==> src/rtl/fetch_sequencer_pkg.sv <==
// Shared definitions for the Otter multicycle control path: state
// encodings, RV32I major opcodes and next-PC select codes.
package otter_ctrl_pkg;

  typedef enum logic [2:0] {
    ST_INIT  = 3'd0,
    ST_FETCH = 3'd1,
    ST_EXEC  = 3'd2,
    ST_WB    = 3'd3,
    ST_INTR  = 3'd4
  } state_e;

  localparam logic [6:0] OPC_LOAD   = 7'b0000011;
  localparam logic [6:0] OPC_STORE  = 7'b0100011;
  localparam logic [6:0] OPC_BRANCH = 7'b1100011;
  localparam logic [6:0] OPC_JAL    = 7'b1101111;
  localparam logic [6:0] OPC_JALR   = 7'b1100111;
  localparam logic [6:0] OPC_LUI    = 7'b0110111;
  localparam logic [6:0] OPC_AUIPC  = 7'b0010111;
  localparam logic [6:0] OPC_OP_IMM = 7'b0010011;
  localparam logic [6:0] OPC_OP     = 7'b0110011;
  localparam logic [6:0] OPC_SYSTEM = 7'b1110011;

  localparam logic [2:0] PCSEL_PLUS4  = 3'd0;
  localparam logic [2:0] PCSEL_JALR   = 3'd1;
  localparam logic [2:0] PCSEL_BRANCH = 3'd2;
  localparam logic [2:0] PCSEL_JAL    = 3'd3;
  localparam logic [2:0] PCSEL_MTVEC  = 3'd4;
  localparam logic [2:0] PCSEL_MEPC   = 3'd5;

endpackage

==> src/rtl/fetch_sequencer_if.sv <==
// Decoder/datapath-facing signal bundle of the fetch sequencer.
// master = the sequencer itself, slave = the datapath around it.
interface fetch_sequencer_if;
  logic [6:0] OPCODE;
  logic [2:0] FUNC3;
  logic       BR_TAKEN;
  logic       INTR;
  logic       MIE;
  logic       PC_WRITE;
  logic [2:0] PC_SOURCE;
  logic       RST;
  logic       MEM_RDEN1;
  logic       MEM_RDEN2;
  logic       MEM_WE2;
  logic       REG_WRITE;
  logic       CSR_WE;
  logic       INT_TAKEN;
  logic       MRET_EXEC;

  modport master (
    input  OPCODE, FUNC3, BR_TAKEN, INTR, MIE,
    output PC_WRITE, PC_SOURCE, RST, MEM_RDEN1, MEM_RDEN2, MEM_WE2,
           REG_WRITE, CSR_WE, INT_TAKEN, MRET_EXEC
  );

  modport slave (
    output OPCODE, FUNC3, BR_TAKEN, INTR, MIE,
    input  PC_WRITE, PC_SOURCE, RST, MEM_RDEN1, MEM_RDEN2, MEM_WE2,
           REG_WRITE, CSR_WE, INT_TAKEN, MRET_EXEC
  );
endinterface

==> src/rtl/fetch_sequencer_intr_pending.sv <==
// Interrupt-pending latch: remembers one request until it is serviced.
// Clear has priority over set, so a request arriving in the entry cycle
// is absorbed by that entry. Disabled (held at 0) while en is low.
module intr_pending (
  input  logic clk,
  input  logic rst_n,
  input  logic en,
  input  logic set,
  input  logic clr,
  output logic pending
);

  // Pending flag: gated by en, clear beats set, otherwise hold.
  always_ff @(posedge clk or negedge rst_n) begin
    if (!rst_n) begin
      pending <= 1'b0;
    end else if (!en) begin
      pending <= 1'b0;
    end else if (clr) begin
      pending <= 1'b0;
    end else if (set) begin
      pending <= 1'b1;
    end else begin
      pending <= pending;
    end
  end

endmodule

==> src/rtl/fetch_sequencer.sv <==
// Multicycle control FSM for the Otter MCU: steps each instruction through
// FETCH/EXEC(/WB), drives PC load/select and memory/regfile strobes, and
// inserts an INTR cycle between instructions when an enabled request waits.
module fetch_sequencer
  import otter_ctrl_pkg::*;
#(
  parameter int INIT_CYCLES = 1
) (
  input  logic              CLK,
  input  logic              RESET_N,
  fetch_sequencer_if.master bus
);

  localparam logic [2:0] S_INIT  = ST_INIT;
  localparam logic [2:0] S_FETCH = ST_FETCH;
  localparam logic [2:0] S_EXEC  = ST_EXEC;
  localparam logic [2:0] S_WB    = ST_WB;
  localparam logic [2:0] S_INTR  = ST_INTR;

  localparam logic [3:0] INIT_LAST = 4'(INIT_CYCLES - 1);

  logic [2:0] state;
  logic [2:0] next_state;
  logic [3:0] init_cnt;
  logic       pending;
  logic       take_intr;
  logic       in_intr;

  assign in_intr   = (state == S_INTR);
  assign take_intr = pending & bus.MIE;

  intr_pending u_pending (
    .clk     (CLK),
    .rst_n   (RESET_N),
    .en      (state != S_INIT),
    .set     (bus.INTR),
    .clr     (in_intr),
    .pending (pending)
  );

  // State register and INIT dwell counter; reset lands in INIT at once.
  always_ff @(posedge CLK or negedge RESET_N) begin
    if (!RESET_N) begin
      state    <= S_INIT;
      init_cnt <= 4'd0;
    end else begin
      state <= next_state;
      if (state == S_INIT) begin
        init_cnt <= init_cnt + 4'd1;
      end else begin
        init_cnt <= 4'd0;
      end
    end
  end

  // Next-state logic; interrupts are only taken at instruction boundaries.
  always_comb begin
    next_state = S_INIT;
    case (state)
      S_INIT:  next_state = (init_cnt == INIT_LAST) ? S_FETCH : S_INIT;
      S_FETCH: next_state = S_EXEC;
      S_EXEC: begin
        if (bus.OPCODE == OPC_LOAD) begin
          next_state = S_WB;
        end else begin
          next_state = take_intr ? S_INTR : S_FETCH;
        end
      end
      S_WB:    next_state = take_intr ? S_INTR : S_FETCH;
      S_INTR:  next_state = S_FETCH;
      default: next_state = S_INIT;
    endcase
  end

  // Output decode from state, opcode and branch outcome.
  always_comb begin
    bus.PC_WRITE  = 1'b0;
    bus.PC_SOURCE = PCSEL_PLUS4;
    bus.RST       = 1'b0;
    bus.MEM_RDEN1 = 1'b0;
    bus.MEM_RDEN2 = 1'b0;
    bus.MEM_WE2   = 1'b0;
    bus.REG_WRITE = 1'b0;
    bus.CSR_WE    = 1'b0;
    bus.INT_TAKEN = 1'b0;
    bus.MRET_EXEC = 1'b0;
    case (state)
      S_INIT:  bus.RST = 1'b1;
      S_FETCH: bus.MEM_RDEN1 = 1'b1;
      S_EXEC: begin
        bus.PC_WRITE = 1'b1;
        case (bus.OPCODE)
          OPC_LOAD: begin
            bus.PC_WRITE  = 1'b0;
            bus.MEM_RDEN2 = 1'b1;
          end
          OPC_STORE:  bus.MEM_WE2 = 1'b1;
          OPC_BRANCH: bus.PC_SOURCE = bus.BR_TAKEN ? PCSEL_BRANCH : PCSEL_PLUS4;
          OPC_JAL: begin
            bus.PC_SOURCE = PCSEL_JAL;
            bus.REG_WRITE = 1'b1;
          end
          OPC_JALR: begin
            bus.PC_SOURCE = PCSEL_JALR;
            bus.REG_WRITE = 1'b1;
          end
          OPC_LUI, OPC_AUIPC, OPC_OP_IMM, OPC_OP: bus.REG_WRITE = 1'b1;
          OPC_SYSTEM: begin
            if (bus.FUNC3 == 3'b000) begin
              bus.PC_SOURCE = PCSEL_MEPC;
              bus.MRET_EXEC = 1'b1;
            end else begin
              bus.CSR_WE    = 1'b1;
              bus.REG_WRITE = 1'b1;
            end
          end
          default: bus.PC_SOURCE = PCSEL_PLUS4;
        endcase
      end
      S_WB: begin
        bus.REG_WRITE = 1'b1;
        bus.PC_WRITE  = 1'b1;
      end
      S_INTR: begin
        bus.PC_WRITE  = 1'b1;
        bus.PC_SOURCE = PCSEL_MTVEC;
        bus.INT_TAKEN = 1'b1;
      end
      default: bus.RST = 1'b1;
    endcase
  end

endmodule
==> src/flat_wrapper.sv <==
// flat-port wrapper written by rule: the top's interface ports become plain ports
module fetch_sequencer_flat import otter_ctrl_pkg::*;
#(
  parameter int INIT_CYCLES = 1
)
  (CLK, RESET_N, bus_OPCODE, bus_FUNC3, bus_BR_TAKEN, bus_INTR, bus_MIE, bus_PC_WRITE, bus_PC_SOURCE, bus_RST, bus_MEM_RDEN1, bus_MEM_RDEN2, bus_MEM_WE2, bus_REG_WRITE, bus_CSR_WE, bus_INT_TAKEN, bus_MRET_EXEC);
  fetch_sequencer_if bus_i ();
  input  logic CLK;
  input  logic RESET_N;
  input wire logic [$bits(bus_i.OPCODE)-1:0] bus_OPCODE;
  input wire logic [$bits(bus_i.FUNC3)-1:0] bus_FUNC3;
  input wire logic [$bits(bus_i.BR_TAKEN)-1:0] bus_BR_TAKEN;
  input wire logic [$bits(bus_i.INTR)-1:0] bus_INTR;
  input wire logic [$bits(bus_i.MIE)-1:0] bus_MIE;
  output wire logic [$bits(bus_i.PC_WRITE)-1:0] bus_PC_WRITE;
  output wire logic [$bits(bus_i.PC_SOURCE)-1:0] bus_PC_SOURCE;
  output wire logic [$bits(bus_i.RST)-1:0] bus_RST;
  output wire logic [$bits(bus_i.MEM_RDEN1)-1:0] bus_MEM_RDEN1;
  output wire logic [$bits(bus_i.MEM_RDEN2)-1:0] bus_MEM_RDEN2;
  output wire logic [$bits(bus_i.MEM_WE2)-1:0] bus_MEM_WE2;
  output wire logic [$bits(bus_i.REG_WRITE)-1:0] bus_REG_WRITE;
  output wire logic [$bits(bus_i.CSR_WE)-1:0] bus_CSR_WE;
  output wire logic [$bits(bus_i.INT_TAKEN)-1:0] bus_INT_TAKEN;
  output wire logic [$bits(bus_i.MRET_EXEC)-1:0] bus_MRET_EXEC;
  assign bus_i.OPCODE = bus_OPCODE;
  assign bus_i.FUNC3 = bus_FUNC3;
  assign bus_i.BR_TAKEN = bus_BR_TAKEN;
  assign bus_i.INTR = bus_INTR;
  assign bus_i.MIE = bus_MIE;
  assign bus_PC_WRITE = bus_i.PC_WRITE;
  assign bus_PC_SOURCE = bus_i.PC_SOURCE;
  assign bus_RST = bus_i.RST;
  assign bus_MEM_RDEN1 = bus_i.MEM_RDEN1;
  assign bus_MEM_RDEN2 = bus_i.MEM_RDEN2;
  assign bus_MEM_WE2 = bus_i.MEM_WE2;
  assign bus_REG_WRITE = bus_i.REG_WRITE;
  assign bus_CSR_WE = bus_i.CSR_WE;
  assign bus_INT_TAKEN = bus_i.INT_TAKEN;
  assign bus_MRET_EXEC = bus_i.MRET_EXEC;
  fetch_sequencer #(.INIT_CYCLES(INIT_CYCLES)) u_core (.CLK(CLK), .RESET_N(RESET_N), .bus(bus_i));
endmodule
==> config.mk <==
export PLATFORM = ihp-sg13g2
export DESIGN_NAME = fetch_sequencer_flat
export DESIGN_NICKNAME = d
export VERILOG_FILES = /design/src/rtl/fetch_sequencer_pkg.sv /design/src/rtl/fetch_sequencer_if.sv /design/src/rtl/fetch_sequencer_intr_pending.sv /design/src/rtl/fetch_sequencer.sv /design/src/flat_wrapper.sv
export SDC_FILE = /design/constraint.sdc
export NUM_CORES = 1
export LEC_CHECK = 0
export BUFFER_PORTS_ARGS = -buffer_cell sg13g2_buf_4
export CAP_MARGIN = 20
export CORE_AREA = 22 22 85 88
export DETAILED_ROUTE_END_ITERATION = 6
export DIE_AREA = 0 0 107 110
export PLACE_DENSITY = 0.43
export SETUP_SLACK_MARGIN = 0.15
export SYNTH_ARGS = -nofsm -noshare
export SYNTH_HDL_FRONTEND = slang
export SYNTH_SLANG_ARGS = --single-unit
export TNS_END_PERCENT = 10
==> constraint.sdc <==
create_clock -name CLK -period 2.5 [get_ports CLK]
set_clock_uncertainty 0.15 [all_clocks]
set_input_delay 0.375 -clock CLK [delete_from_list [all_inputs] [get_ports CLK]]
set_output_delay 0.375 -clock CLK [all_outputs]
set_load 0.01 [all_outputs]
== Yosys cells after proc, flatten, opt, wreduce, memory -nomap -nowiden ==
Index checks and enable logic that the tools add are counted.

* Multiplexer cells: 29
* Add/subtract/negate cells: 1
* Order comparisons: 0
* Multipliers: 0
* Equality and inequality tests: 15
* Shift-type cells: 0
* Div/mod/pow operators: 0
* Reductions and logical operators: 7
* Bitwise operators: 1

{| class="wikitable"
|+ Operators with widths
! operator !! number
|-
| 7-bit equality test (second input constant) || 4
|-
| 7-bit by 6-bit equality test with 1-bit output (second input constant) || 3
|-
| 1-bit 2-to-1 mux || 18
|-
| 3-bit case mux with 5 select lines || 1
|-
| 7-bit by 5-bit equality test with 1-bit output (second input constant) || 2
|-
| 3-bit case mux with 4 select lines || 1
|-
| 3-bit 2-to-1 mux || 3
|-
| 7-bit by 2-bit equality test with 1-bit output (second input constant) || 1
|-
| 3-bit by 2-bit equality test with 1-bit output (second input constant) || 2
|-
| 3-bit logical NOT || 2
|-
| 1-bit case mux with 2 select lines || 3
|-
| 3-bit case mux with 2 select lines || 1
|-
| 6-bit OR reduction || 1
|-
| 4-bit by 1-bit adder with 4-bit output (second input constant) || 1
|-
| 4-bit logical NOT || 1
|-
| 4-bit 2-to-1 mux || 1
|-
| 4-bit OR reduction || 1
|-
| 3-bit by 1-bit equality test with 1-bit output (second input constant) || 1
|-
| 3-bit equality test (second input constant) || 1
|-
| 3-bit by 2-bit != test with 1-bit output (second input constant) || 1
|-
| 3-bit nonzero test || 1
|-
| 2-bit 2-to-1 mux || 1
|-
| 2-bit OR reduction || 1
|-
| 1-bit AND || 1
|}

* Bits in latches: 0
* Input bits: 15
* Memory bits (writable): 0
* Flip-flop bits (word level): 8
* Bits in read-only memories: 0
* Memories: 0
* Output and inout port bits: 12

== Depth between registers and ports, before layout ==
Gate-level depths: netlist of run 1.

* Word-level depth: 4
* Depth in mapped cells: 4
* Gate-level depth less buffers: 4

== By module ==
Synthesis of run 1 repeated with hierarchy kept, for this count alone.

* Cell total of the unflattened synthesis: 64
* Area total of the unflattened synthesis: 925.3 sq um

{| class="wikitable"
|+ Modules (own cells, without submodules)
! module !! area each (sq um) !! cells each !! instances
|-
| fetch_sequencer || 845.5 || 60 || 1
|-
| intr_pending || 79.8 || 4 || 1
|}

== Worst setup path before layout of run 1 ==
OpenSTA, ideal clock, no wires.

* Path kind: input port to output port
* From: input port bus_OPCODE[0]
* To: output port bus_PC_SOURCE[0]
* Arrival: 0.849 ns
* Path buffers: 0
* Data required time: 1.975 ns
* Setup slack: 1.126 ns
* Stages: 4
* Path through: nand2_1 nor4_2 nand4_1 nand2_1

* Longest elaborated chain between the ends: 3
* Elaborated cells on any way between the ends: 6

{| class="wikitable"
|+ RTL lines
! what !! line !! RTL
|-
| start, declared || flat_wrapper.sv:10 || <nowiki>input wire logic [$bits(bus_i.OPCODE)-1:0] bus_OPCODE;</nowiki>
|-
| 7-bit equality test || fetch_sequencer.sv:92 || <nowiki>case (bus.OPCODE)</nowiki>
|-
| 3-bit case mux with 4 select lines (*) || fetch_sequencer.sv:92 ||
|-
| 3-bit case mux with 2 select lines (*) || fetch_sequencer.sv:87 || <nowiki>case (state)</nowiki>
|-
| end, declared || flat_wrapper.sv:16 || <nowiki>output wire logic [$bits(bus_i.PC_SOURCE)-1:0] bus_PC_SOURCE;</nowiki>
|}

Mark *: on every way between the ends. The rest lies on a longest branch, timed or not.

== Worst setup path in the final report of run 1 ==
* From: input port bus_OPCODE[0]
* To: output port bus_PC_SOURCE[2]

The elaborated chain is that of the path after synthesis.

==> metrics.log, run 1 <==
INFO  metric fill_cells = 278
INFO  metric time_the_worst_path_needs_with_i_o_delays_and_setup = 1.61 ns
INFO  metric worst_r2r_startpoint = u_core.state[0]
INFO  metric cts-root-to-sink-buffers = 2
INFO  metric ys_ff_latch = 8
INFO  metric cts-resized-gates = 0
INFO  metric numPlacedInstances = 90
INFO  metric synth_fp_nets = 79
INFO  metric num_tap_cells = 0
INFO  metric tritoncts = done
INFO  metric finalMaxSlewViolations = 0
INFO  metric power.share.combinational = 35.7%
INFO  metric fin_crit_share = 64.2%
INFO  metric critPathSlowestCell = sg13g2_nand4_1
INFO  metric number_of_detailed_route_iterations_in_the_first_pass = 3
INFO  metric setup_viol = 0
INFO  metric gp_routability_congestion = 0.497
INFO  metric p_sw_share = 27.0%
INFO  metric ys_top_cells_by_count = sg13g2_nor2_1, sg13g2_dfrbpq_1, sg13g2_inv_1, sg13g2_nand2_1, sg13g2_nor3_1
INFO  metric critPathRequiredTime = 1.98 ns
INFO  metric critical_path_class = input port to output pin
INFO  metric drt-wirelength-per-cell = 24.6 um
INFO  metric maximum_frequency_from_static_timing_analysis = 623 MHz
INFO  metric synth_top_cell_area_share = 43.0%
INFO  metric max-vdd-ir-drop = 0.00452 V
INFO  metric die_h = 110 um
INFO  metric synth-seq-area-share = 43.0%
INFO  metric synth_area_per_cell = 14.2 um^2
INFO  metric post_synthesis_cell_area = 911 um^2
INFO  metric final_layout_size_suffix_gt1_share = 34.4%
INFO  metric synthCells = 64
INFO  metric die_x = 107 um
INFO  metric cts.htree.levels = 1
INFO  metric hold_buffers = 0
INFO  metric num_antenna_cells = 0
INFO  metric num_rows = 17
INFO  metric cpPeakStageDelay = 0.21 ns
INFO  metric synth_top_cell_by_area = sg13g2_dfrbpq_1
INFO  metric critical_path_capture_point = bus_PC_SOURCE[2]
INFO  metric ant_nets = 0
INFO  metric timing.slew.headroom = 91.3%
INFO  metric synth.most_common_cell = sg13g2_nor2_1
INFO  metric cts_sinks = 8
INFO  metric r2r-end = u_core.state[1]
INFO  metric critical_path.startpoint = bus_OPCODE[0]
INFO  metric die-area = 11800 um^2
INFO  metric antenna_found_initial = 0
INFO  metric clk_pin_slew = 0.04 ns
INFO  metric stdcell_count = 93
INFO  metric rr_worst_depth = 3
INFO  metric power.clock.fraction = 10.7%
INFO  metric hold_crit_path_type = flip-flop to flip-flop
INFO  metric globalRouteTotalUtil = 2.70%
INFO  metric layout_overhead_on_the_synthesized_area = 44.4%
INFO  metric timing.setup.tns = 0 ns
INFO  metric synth_cell_type_count = 21
INFO  metric detail_route.wirelength = 2.29 mm
INFO  metric dp_worst_setup_slack = 0.891 ns
INFO  metric port_buffers = 26
INFO  metric grt_pass1_vias = 570
INFO  metric dr.first_iter.drc_count = 18
INFO  metric p_switching = 127 uW
INFO  metric crit_path_end_kind = output pin
INFO  metric cts_bufs_inserted = 3
INFO  metric drc_errors = 0
INFO  metric grt_setup_unrepaired = false
INFO  metric finalHoldViolCount = 0
INFO  metric num_io_pins = 27
INFO  metric worst_skew_pair.late_latency = 0.15 ns
INFO  metric power_frac_seq = 53.6%
INFO  metric worst_slew_pin_slew = 0.218 ns
INFO  metric cp_data_arrival_time = 1.08 ns
INFO  metric reg2reg_slack = 1.51 ns
INFO  metric post-route-worst-setup-slack = 0.894 ns
INFO  metric p_leak = 178 nW
INFO  metric cts_root_buffer = sg13g2_buf_2
INFO  metric dr_total_vias = 513
INFO  metric timing.critical_path.fanout_max = 4
INFO  metric worst_hold_slack = 0.148 ns
INFO  metric fanout_violations = 0
INFO  metric place.detailed.hpwl = 2.00 mm
INFO  metric initial_core_util = 22.5%
INFO  metric synthTopCellsByArea = sg13g2_dfrbpq_1, sg13g2_nor2_1, sg13g2_nor3_1
INFO  metric yosysWarningCount = 1
INFO  metric cts.repair_timing.setup_buffer_count = 0
INFO  metric global_route.overflow_total = 0
INFO  metric p_int = 342 uW
INFO  metric outcome = completed
INFO  metric path_cells = buf_4 > nand2_1 > nor4_2 > nand4_1 > nand2_1 > buf_4
INFO  metric cp-start-kind = input port
INFO  metric grt_max_degree = 9
INFO  metric num-nets-final = 110
INFO  metric power-per-cell-area = 356 nW/um^2
INFO  metric grt_first_pass_wirelength = 3.45 mm
INFO  metric top_ff_cell_synth = sg13g2_dfrbpq_1
INFO  metric core = 4040 um^2
INFO  metric maxCapViolations = 0
INFO  metric detail_route.vias_per_cell = 5.52
[cell usage in the layout (no fill, tap or decap)]
cell type	Yosys	routed
sg13g2_a22oi_1	1	1
sg13g2_nor2_1	10	10
sg13g2_nand3_1	3	3
sg13g2_nor4_2	1	1
sg13g2_nor3_1	6	6
sg13g2_inv_1	7	7
sg13g2_dfrbpq_1	8	8
sg13g2_nor2b_2	1	1
sg13g2_nand2b_1	2	2
sg13g2_or2_1	2	2
sg13g2_or3_1	1	1
sg13g2_a21o_1	1	1
sg13g2_o21ai_1	1	1
sg13g2_nand2_1	7	7
sg13g2_buf_2	0	3
sg13g2_and3_1	2	2
sg13g2_a21oi_1	1	1
sg13g2_nor4_1	2	2
sg13g2_buf_4	0	26
sg13g2_nand4_1	3	3
sg13g2_xor2_1	3	3
sg13g2_and3_2	1	1
sg13g2_xnor2_1	1	1
[worst min-delay path by stage]
stage / start / end / cells past startpoint
global placement: u_core.u_pending.pending / u_core.state[2] / 2
floorplan: u_core.u_pending.pending / u_core.state[2] / 2
CTS: u_core.u_pending.pending / u_core.state[2] / 2
detailed placement: u_core.u_pending.pending / u_core.state[2] / 2
finish: u_core.u_pending.pending / u_core.state[2] / 2
global route: u_core.u_pending.pending / u_core.state[2] / 2
[state kept, by name, summed over array words and instances (netlist names)]
register	flops
u_core.state	3
u_core.u_pending.pending	1
u_core.init_cnt	4
[layout make-up]
class,instances,area [um^2],share of cell area (%)
Sequential cell,8,392,29.8
Inverter,7,38.1,2.90
Multi-Input combinational cell,49,481,36.6
Timing Repair Buffer,26,377,28.7
Clock buffer,3,27.2,2.07
[metrics by stage]
step                      utilization (%)  power (mW)  cell area [um^2]
final                                32.6       0.469              1320
after global routing                 32.6       0.501              1320
after CTS                            32.6       0.476              1320
after detailed placement             31.9       0.427              1290
after global placement               31.9       0.426              1290
after floorplan                         -       0.341               911
[logic make-up (layout without fill, tap and decap cells)]
| kind of cell | after synthesis | in the layout | share of synthesized area [%] |
|---|---|---|---|
| buffers and inverters | 7 | 36 | 4.18 |
| xor gates and xnor gates | 4 | 4 | 6.37 |
| and+or+nand+nor | 41 | 41 | 41.8 |
| AOI/OAI and AO/OA | 4 | 4 | 4.58 |
| DFF | 8 | 8 | 43.0 |
[critical path: cells and delay by family]
kind / cells / cell delay [ns]
and+or+nand+nor: 4 / 0.54
buffers and inverters: 2 / 0.16
[power by group through the flow]
| stage | clock (mW) | sequential (mW) | combinational (mW) |
|---|---|---|---|
| 2_1_floorplan | 0 | 0.248 | 0.0922 |
| 6_report | 0.0500 | 0.251 | 0.167 |
| 3_3_place_gp | 0 | 0.254 | 0.172 |
| 4_1_cts | 0.0514 | 0.252 | 0.173 |
| 3_5_place_dp | 0 | 0.255 | 0.172 |
| 5_1_grt | 0.0544 | 0.256 | 0.191 |
[routing by layer]
metal / vias up / track usage [%] / wire (um)
Metal1: 284 / - / -
Metal2: 225 / 5.68 / 978
Metal3: 4 / 5.13 / 1290
Metal4: 0 / 0 / 17
Metal5: - / 0 / 0
Power figures use the tool's default switching activity.
==> inputs of run 2 (changes only) <==
--- a/config.mk
+++ b/config.mk
@@ -5,12 +5,13 @@
 export SDC_FILE = /design/constraint.sdc
 export NUM_CORES = 1
 export LEC_CHECK = 0
+export ABC_AREA = 1
 export BUFFER_PORTS_ARGS = -buffer_cell sg13g2_buf_4
 export CAP_MARGIN = 20
 export CORE_AREA = 22 22 85 88
 export DETAILED_ROUTE_END_ITERATION = 6
 export DIE_AREA = 0 0 107 110
-export PLACE_DENSITY = 0.43
+export PLACE_DENSITY = 0.46
 export SETUP_SLACK_MARGIN = 0.15
 export SYNTH_ARGS = -nofsm -noshare
 export SYNTH_HDL_FRONTEND = slang
==> constraint.sdc (replaced) <==
create_clock -name CLK -period 1.3 [get_ports CLK]
set_clock_uncertainty 0.15 [all_clocks]
set_input_delay 0.195 -clock CLK [delete_from_list [all_inputs] [get_ports CLK]]
set_output_delay 0.195 -clock CLK [all_outputs]
set_load 0.01 [all_outputs]
==> metrics.log, run 2 <==
INFO  metric outcome = completed
INFO  metric port_buffers = 26
INFO  metric grt_max_degree = 9
INFO  metric clk_pin_slew = 0.05 ns
INFO  metric layout_overhead_on_the_synthesized_area = 48.1%
INFO  metric synth-seq-area-share = 40.9%
INFO  metric die-area = 11800 um^2
INFO  metric cp-start-kind = flip-flop
INFO  metric post-route-worst-setup-slack = 0.0533 ns
INFO  metric dp_worst_setup_slack = 0.143 ns
INFO  metric timing.slew.headroom = 90.4%
INFO  metric max-vdd-ir-drop = 0.00469 V
INFO  metric power-per-cell-area = 687 nW/um^2
INFO  metric time_the_worst_path_needs_with_i_o_delays_and_setup = 1.25 ns
INFO  metric top_ff_cell_synth = sg13g2_dfrbpq_1
INFO  metric power_frac_seq = 50.3%
INFO  metric drc_errors = 0
INFO  metric critPathRequiredTime = 0.95 ns
INFO  metric largest_register_ffs = 4
INFO  metric drt-wirelength-per-cell = 22.0 um
INFO  metric grt_first_pass_wirelength = 3.49 mm
INFO  metric power.share.combinational = 39.9%
INFO  metric p_sw_share = 29.6%
INFO  metric most-common-layout-cells = sg13g2_buf_4, sg13g2_nand2_1, sg13g2_inv_1
INFO  metric num_tap_cells = 0
INFO  metric grt_pass1_vias = 592
INFO  metric synthTopCellsByArea = sg13g2_dfrbpq_1, sg13g2_nand2_1, sg13g2_inv_1
INFO  metric timing.critical_path.fanout_max = 3
INFO  metric cts_sinks = 8
INFO  metric rr_worst_depth = 6
INFO  metric synth.most_common_cell = sg13g2_nand2_1
INFO  metric registers.top_by_ff_count = u_core.init_cnt
INFO  metric hold_crit_path_type = input port to flip-flop
INFO  metric synthCells = 77
INFO  metric reg2reg_slack = 0.29 ns
INFO  metric synth_cell_type_count = 15
INFO  metric fanout_violations = 0
INFO  metric num_antenna_cells = 0
INFO  metric antenna_found_initial = 0
INFO  metric p_switching = 288 uW
INFO  metric final_layout_size_suffix_gt1_share = 42.7%
INFO  metric num_rows = 17
INFO  metric maxCapViolations = 0
INFO  metric dr.first_iter.drc_count = 20
INFO  metric detail_route.wirelength = 2.42 mm
INFO  metric crit_path_end_kind = output pin
INFO  metric worst_hold_slack = 0.0581 ns
INFO  metric ant_nets = 0
INFO  metric hold_path_origin = bus_MIE
INFO  metric hold_buffers = 0
INFO  metric worst_r2r_startpoint = u_core.state[1]
INFO  metric synth_top_cell_by_area = sg13g2_dfrbpq_1
INFO  metric holdPathEnd = u_core.state[2]
INFO  metric globalRouteTotalUtil = 2.80%
INFO  metric fin_crit_share = 95.9%
INFO  metric cts-root-to-sink-buffers = 2
INFO  metric maximum_frequency_from_static_timing_analysis = 802 MHz
INFO  metric timing.hold.worst_path_depth = 3
INFO  metric power.clock.fraction = 9.8%
INFO  metric post_synthesis_cell_area = 958 um^2
INFO  metric global_route.overflow_total = 0
INFO  metric yosysWarningCount = 1
INFO  metric cts_bufs_inserted = 3
INFO  metric synth_top_cell_area_share = 40.9%
INFO  metric layout_commonest_cell = sg13g2_buf_4
INFO  metric core = 4040 um^2
INFO  metric place.detailed.hpwl = 2.06 mm
INFO  metric critical_path_class = flip-flop to output pin
INFO  metric detail_route.vias_per_cell = 5.19
INFO  metric r2r-end = u_core.state[0]
INFO  metric tritoncts = done
INFO  metric finalHoldViolCount = 0
INFO  metric stdcell_area = 1420 um^2
INFO  metric cts.htree.levels = 1
INFO  metric post_dp_cell_area = 1340 um^2
INFO  metric gp_routability_congestion = 0.488
INFO  metric finalMaxSlewViolations = 0
INFO  metric synth_fp_nets = 92
INFO  metric cts_root_buffer = sg13g2_buf_2
INFO  metric num-nets-final = 127
INFO  metric initial_core_util = 23.7%
INFO  metric die_x = 107 um
INFO  metric p_leak = 170 nW
INFO  metric biggestRegsByFlops = u_core.init_cnt: 4 flops, u_core.state: 3 flops, u_core.u_pending.pending: 1 flops
INFO  metric numPlacedInstances = 103
INFO  metric num_io_pins = 27
INFO  metric cp_data_arrival_time = 0.90 ns
INFO  metric setup_viol = 0
INFO  metric number_of_detailed_route_iterations_in_the_first_pass = 2
INFO  metric stdcell_count = 110
INFO  metric ys_top_cells_by_count = sg13g2_nand2_1, sg13g2_inv_1, sg13g2_nor2_1
INFO  metric die_h = 110 um
INFO  metric grt_setup_unrepaired = true
INFO  metric p_int = 686 uW
INFO  metric synth_area_per_cell = 12.4 um^2
INFO  metric dr_total_vias = 571
INFO  metric worst_skew_pair.late_latency = 0.15 ns
INFO  metric timing.setup.tns = 0 ns
INFO  metric worst_slew_pin_slew = 0.241 ns
INFO  metric ys_ff_latch = 8
-- run 2: cell types whose count changed in the layout (fill, tap and decap cells not counted), moves of 3 or more --
cell,previous run,this run
sg13g2_nand2_1,7,12
sg13g2_inv_1,7,10
sg13g2_nand3_1,3,7
sg13g2_nor2_2,0,5
sg13g2_nor2b_1,0,3
sg13g2_nand4_1,3,0
sg13g2_buf_1,0,3
sg13g2_nand2_2,0,5
sg13g2_xor2_1,3,0
-- run 2: worst max-delay path, stage by stage (launching register included) --
cell and delay [ns]:
sg13g2_dfrbpq_2 0.21, sg13g2_inv_4 0.03, sg13g2_nor2_2 0.06, sg13g2_nand2_2 0.08, sg13g2_nor2_2 0.07, sg13g2_nand3_1 0.13, sg13g2_nand2_1 0.07, sg13g2_buf_4 0.10
-- run 2: routing by layer --
layer	share of wire [%]	routed length, um	track usage, %	vias up
Metal4	0	0	0	0
Metal5	0	0	0	-
Metal2	45	1100	5.96	255
Metal1	-	-	-	316
Metal3	55	1320	5.29	0
-- run 2: cells by family (layout without fill, tap and decap cells) --
group | Yosys count | count (layout) | share of synthesized area, %
and+or+nand+nor | 52 | 52 | 47.3
buffers and inverters | 13 | 46 | 7.95
AOI/OAI and AO/OA | 4 | 4 | 3.79
DFF | 8 | 8 | 40.9
-- run 2: timing repair --
action / 4_1_cts / 5_1_grt
resized for setup: 1 / 8
setup buffers: 2 / 2
pin swaps: 2 / 3
setup endpoints to repair: 12 / 12
cloned: 0 / 0
-- run 2: metrics by stage --
stage	total power [mW]	utilization, %
finish	0.975	35.1
global route	1.04	35.1
CTS	0.947	34.1
detailed placement	0.837	33.0
global placement	0.839	33.0
floorplan	0.668	-
-- run 2: worst max-delay path by stage --
stage | from | to | slack [ns] | cells past startpoint
after floorplan | u_core.state[1] | bus_PC_SOURCE[1] | 0.29 | 6
after global placement | bus_OPCODE[0] | bus_MEM_WE2 | 0.13 | 6
after detailed placement | u_core.state[1] | bus_PC_SOURCE[2] | 0.14 | 7
after CTS | u_core.state[1] | bus_PC_SOURCE[2] | 0.04 | 7
after global routing | u_core.state[1] | bus_PC_SOURCE[0] | -0.04 | 7
final | u_core.state[1] | bus_PC_SOURCE[0] | 0.05 | 7
-- run 2: area by class of cell --
| class | instances | area [um^2] |
|---|---|---|
| fillers | 283 | 2620 |
| flip-flops and latches | 8 | 396 |
| inverters | 13 | 79.8 |
| multi-input cells | 56 | 508 |
| clock buffers | 3 | 27.2 |
| repair buffers | 30 | 408 |
-- run 2: power groups by stage --
stage          logic, mW  clock network (mW)  registers (mW)
5_1_grt            0.433               0.107           0.496
2_1_floorplan      0.184                   0           0.483
3_3_place_gp       0.349                   0           0.491
3_5_place_dp       0.346                   0           0.492
4_1_cts            0.362              0.0978           0.487
6_report           0.389              0.0959           0.490
==> inputs of run 3 (changes only) <==
--- a/config.mk
+++ b/config.mk
@@ -5,13 +5,12 @@
 export SDC_FILE = /design/constraint.sdc
 export NUM_CORES = 1
 export LEC_CHECK = 0
-export ABC_AREA = 1
-export BUFFER_PORTS_ARGS = -buffer_cell sg13g2_buf_4
+export BUFFER_PORTS_ARGS = -buffer_cell sg13g2_buf_2
 export CAP_MARGIN = 20
 export CORE_AREA = 22 22 85 88
 export DETAILED_ROUTE_END_ITERATION = 6
 export DIE_AREA = 0 0 107 110
-export PLACE_DENSITY = 0.46
+export PLACE_DENSITY = 0.44
 export SETUP_SLACK_MARGIN = 0.15
 export SYNTH_ARGS = -nofsm -noshare
 export SYNTH_HDL_FRONTEND = slang
==> metrics.log, run 3 (synthesized netlist as in run 1, its figures left out) <==
INFO  metric outcome = completed
INFO  metric initial_core_util = 22.5%
INFO  metric number_of_detailed_route_iterations_in_the_first_pass = 3
INFO  metric dr_total_vias = 533
INFO  metric num-nets-final = 115
INFO  metric setup_viol = 0
INFO  metric reg2reg_slack = 0.31 ns
INFO  metric num_rows = 17
INFO  metric detail_route.wirelength = 2.17 mm
INFO  metric critical_path_class = flip-flop to output pin
INFO  metric finalHoldViolCount = 0
INFO  metric timing.critical_path.fanout_max = 4
INFO  metric crit_path_end_kind = output pin
INFO  metric globalRouteTotalUtil = 2.63%
INFO  metric gp_routability_congestion = 0.504
INFO  metric num_antenna_cells = 0
INFO  metric cp-start-kind = flip-flop
INFO  metric clk_pin_slew = 0.04 ns
INFO  metric most-common-layout-cells = sg13g2_buf_2, sg13g2_nor2_1, sg13g2_dfrbpq_1
INFO  metric power-per-cell-area = 714 nW/um^2
INFO  metric global_route.overflow_total = 0
INFO  metric cts_sinks = 8
INFO  metric die_h = 110 um
INFO  metric grt_setup_unrepaired = true
INFO  metric critPathRequiredTime = 0.95 ns
INFO  metric hold_path_origin = bus_INTR
INFO  metric core = 4040 um^2
INFO  metric antenna_found_initial = 0
INFO  metric grt_pass1_vias = 558
INFO  metric cts-root-to-sink-buffers = 2
INFO  metric worst_skew_pair.late_latency = 0.15 ns
INFO  metric cts_root_buffer = sg13g2_buf_2
INFO  metric fanout_violations = 0
INFO  metric place.detailed.hpwl = 1.87 mm
INFO  metric detail_route.vias_per_cell = 5.44
INFO  metric grt_first_pass_wirelength = 3.31 mm
INFO  metric p_leak = 179 nW
INFO  metric num_tap_cells = 0
INFO  metric time_the_worst_path_needs_with_i_o_delays_and_setup = 1.26 ns
INFO  metric fin_crit_share = 97.2%
INFO  metric tritoncts = done
INFO  metric timing.hold.worst_path_depth = 3
INFO  metric r2r-end = u_core.state[0]
INFO  metric worst_slew_pin_slew = 0.207 ns
INFO  metric timing.slew.headroom = 91.8%
INFO  metric die_x = 107 um
INFO  metric worst_r2r_startpoint = u_core.state[0]
INFO  metric layout_commonest_cell = sg13g2_buf_2
INFO  metric dr.first_iter.drc_count = 15
INFO  metric final_layout_size_suffix_gt1_share = 33.7%
INFO  metric biggestRegsByFlops = u_core.init_cnt: 4 flops, u_core.state: 3 flops, u_core.u_pending.pending: 1 flops
INFO  metric drc_errors = 0
INFO  metric fill_cells = 288
INFO  metric layout_overhead_on_the_synthesized_area = 33.3%
INFO  metric hold_crit_path_type = input port to flip-flop
INFO  metric cp_data_arrival_time = 0.92 ns
INFO  metric ant_nets = 0
INFO  metric holdPathEnd = u_core.u_pending.pending
INFO  metric num_io_pins = 27
INFO  metric stdcell_count = 98
INFO  metric die-area = 11800 um^2
INFO  metric finalMaxSlewViolations = 0
INFO  metric rr_worst_depth = 4
INFO  metric max-vdd-ir-drop = 0.00313 V
INFO  metric maxCapViolations = 0
INFO  metric maximum_frequency_from_static_timing_analysis = 791 MHz
INFO  metric dp_worst_setup_slack = 0.0695 ns
INFO  metric registers.top_by_ff_count = u_core.init_cnt
INFO  metric grt_max_degree = 9
INFO  metric drt-wirelength-per-cell = 22.1 um
INFO  metric cts.htree.levels = 1
INFO  metric largest_register_ffs = 4
INFO  metric post-route-worst-setup-slack = 0.0359 ns
INFO  metric port_buffers = 26
INFO  metric cts_bufs_inserted = 3
INFO  metric numPlacedInstances = 92
[run 3: area by class of cell]
type                       instances  area [um^2]  share of cell area (%)
clock buffer                       3         27.2                    2.24
sequential                         8          392                    32.3
timing repair buffer              31          272                    22.4
multi-input combinational         49          484                    39.9
inverter                           7         38.1                    3.14
[run 3: worst max-delay path, stage by stage (launching register included)]
cell and delay [ns]:
sg13g2_dfrbpq_1 0.18, sg13g2_nor2b_2 0.10, sg13g2_and3_2 0.15, sg13g2_nand4_1 0.17, sg13g2_nand2_1 0.07, sg13g2_buf_2 0.09
[run 3: power breakdown]
part	internal, mW	switching, mW	total [mW]
logic	0.144	0.151	0.295
registers	0.438	0.0375	0.476
clock network	0.0455	0.0498	0.0955
total	0.628	0.238	0.867
[run 3: how the worst max path moves through the flow]
stage                    startpoint               end  cells after the start
floorplan           u_core.state[1]  bus_PC_SOURCE[0]                      4
global placement      bus_OPCODE[0]  bus_PC_SOURCE[2]                      6
detailed placement    bus_OPCODE[0]  bus_PC_SOURCE[0]                      6
CTS                 u_core.state[1]  bus_PC_SOURCE[0]                      5
global route        u_core.state[1]  bus_PC_SOURCE[0]                      5
finish              u_core.state[1]  bus_PC_SOURCE[0]                      5
[run 3: per-layer routing]
metal   wire (um)  vias up  global-route usage, %
Metal3       1250        4                   5.10
Metal4         20        0                      0
Metal1          -      293                      -
Metal5          0        -                      0
Metal2        902      236                   5.43
[run 3: per-stage QoR]
stage / area [um^2] / setup TNS, ns / hold slack (ns) / util [%] / total power, mW
CTS: 1210 / 0 / 0.0655 / 30.0 / 0.883
finish: 1210 / 0 / 0.0689 / 30.0 / 0.867
global route: 1210 / -0.407 / 0.0687 / 30.0 / 0.935
global placement: 1160 / 0 / 0.138 / 28.7 / 0.782
floorplan: 911 / 0 / 0.117 / - / 0.655
detailed placement: 1160 / 0 / 0.137 / 28.7 / 0.780
[run 3: repair_timing]
| action | in CTS | in global routing |
|---|---|---|
| hold buffers | 0 | 0 |
| resized for setup | 1 | 0 |
| setup buffers | 3 | 0 |
| setup endpoints to repair | 11 | 12 |
| pin swaps | 5 | 3 |
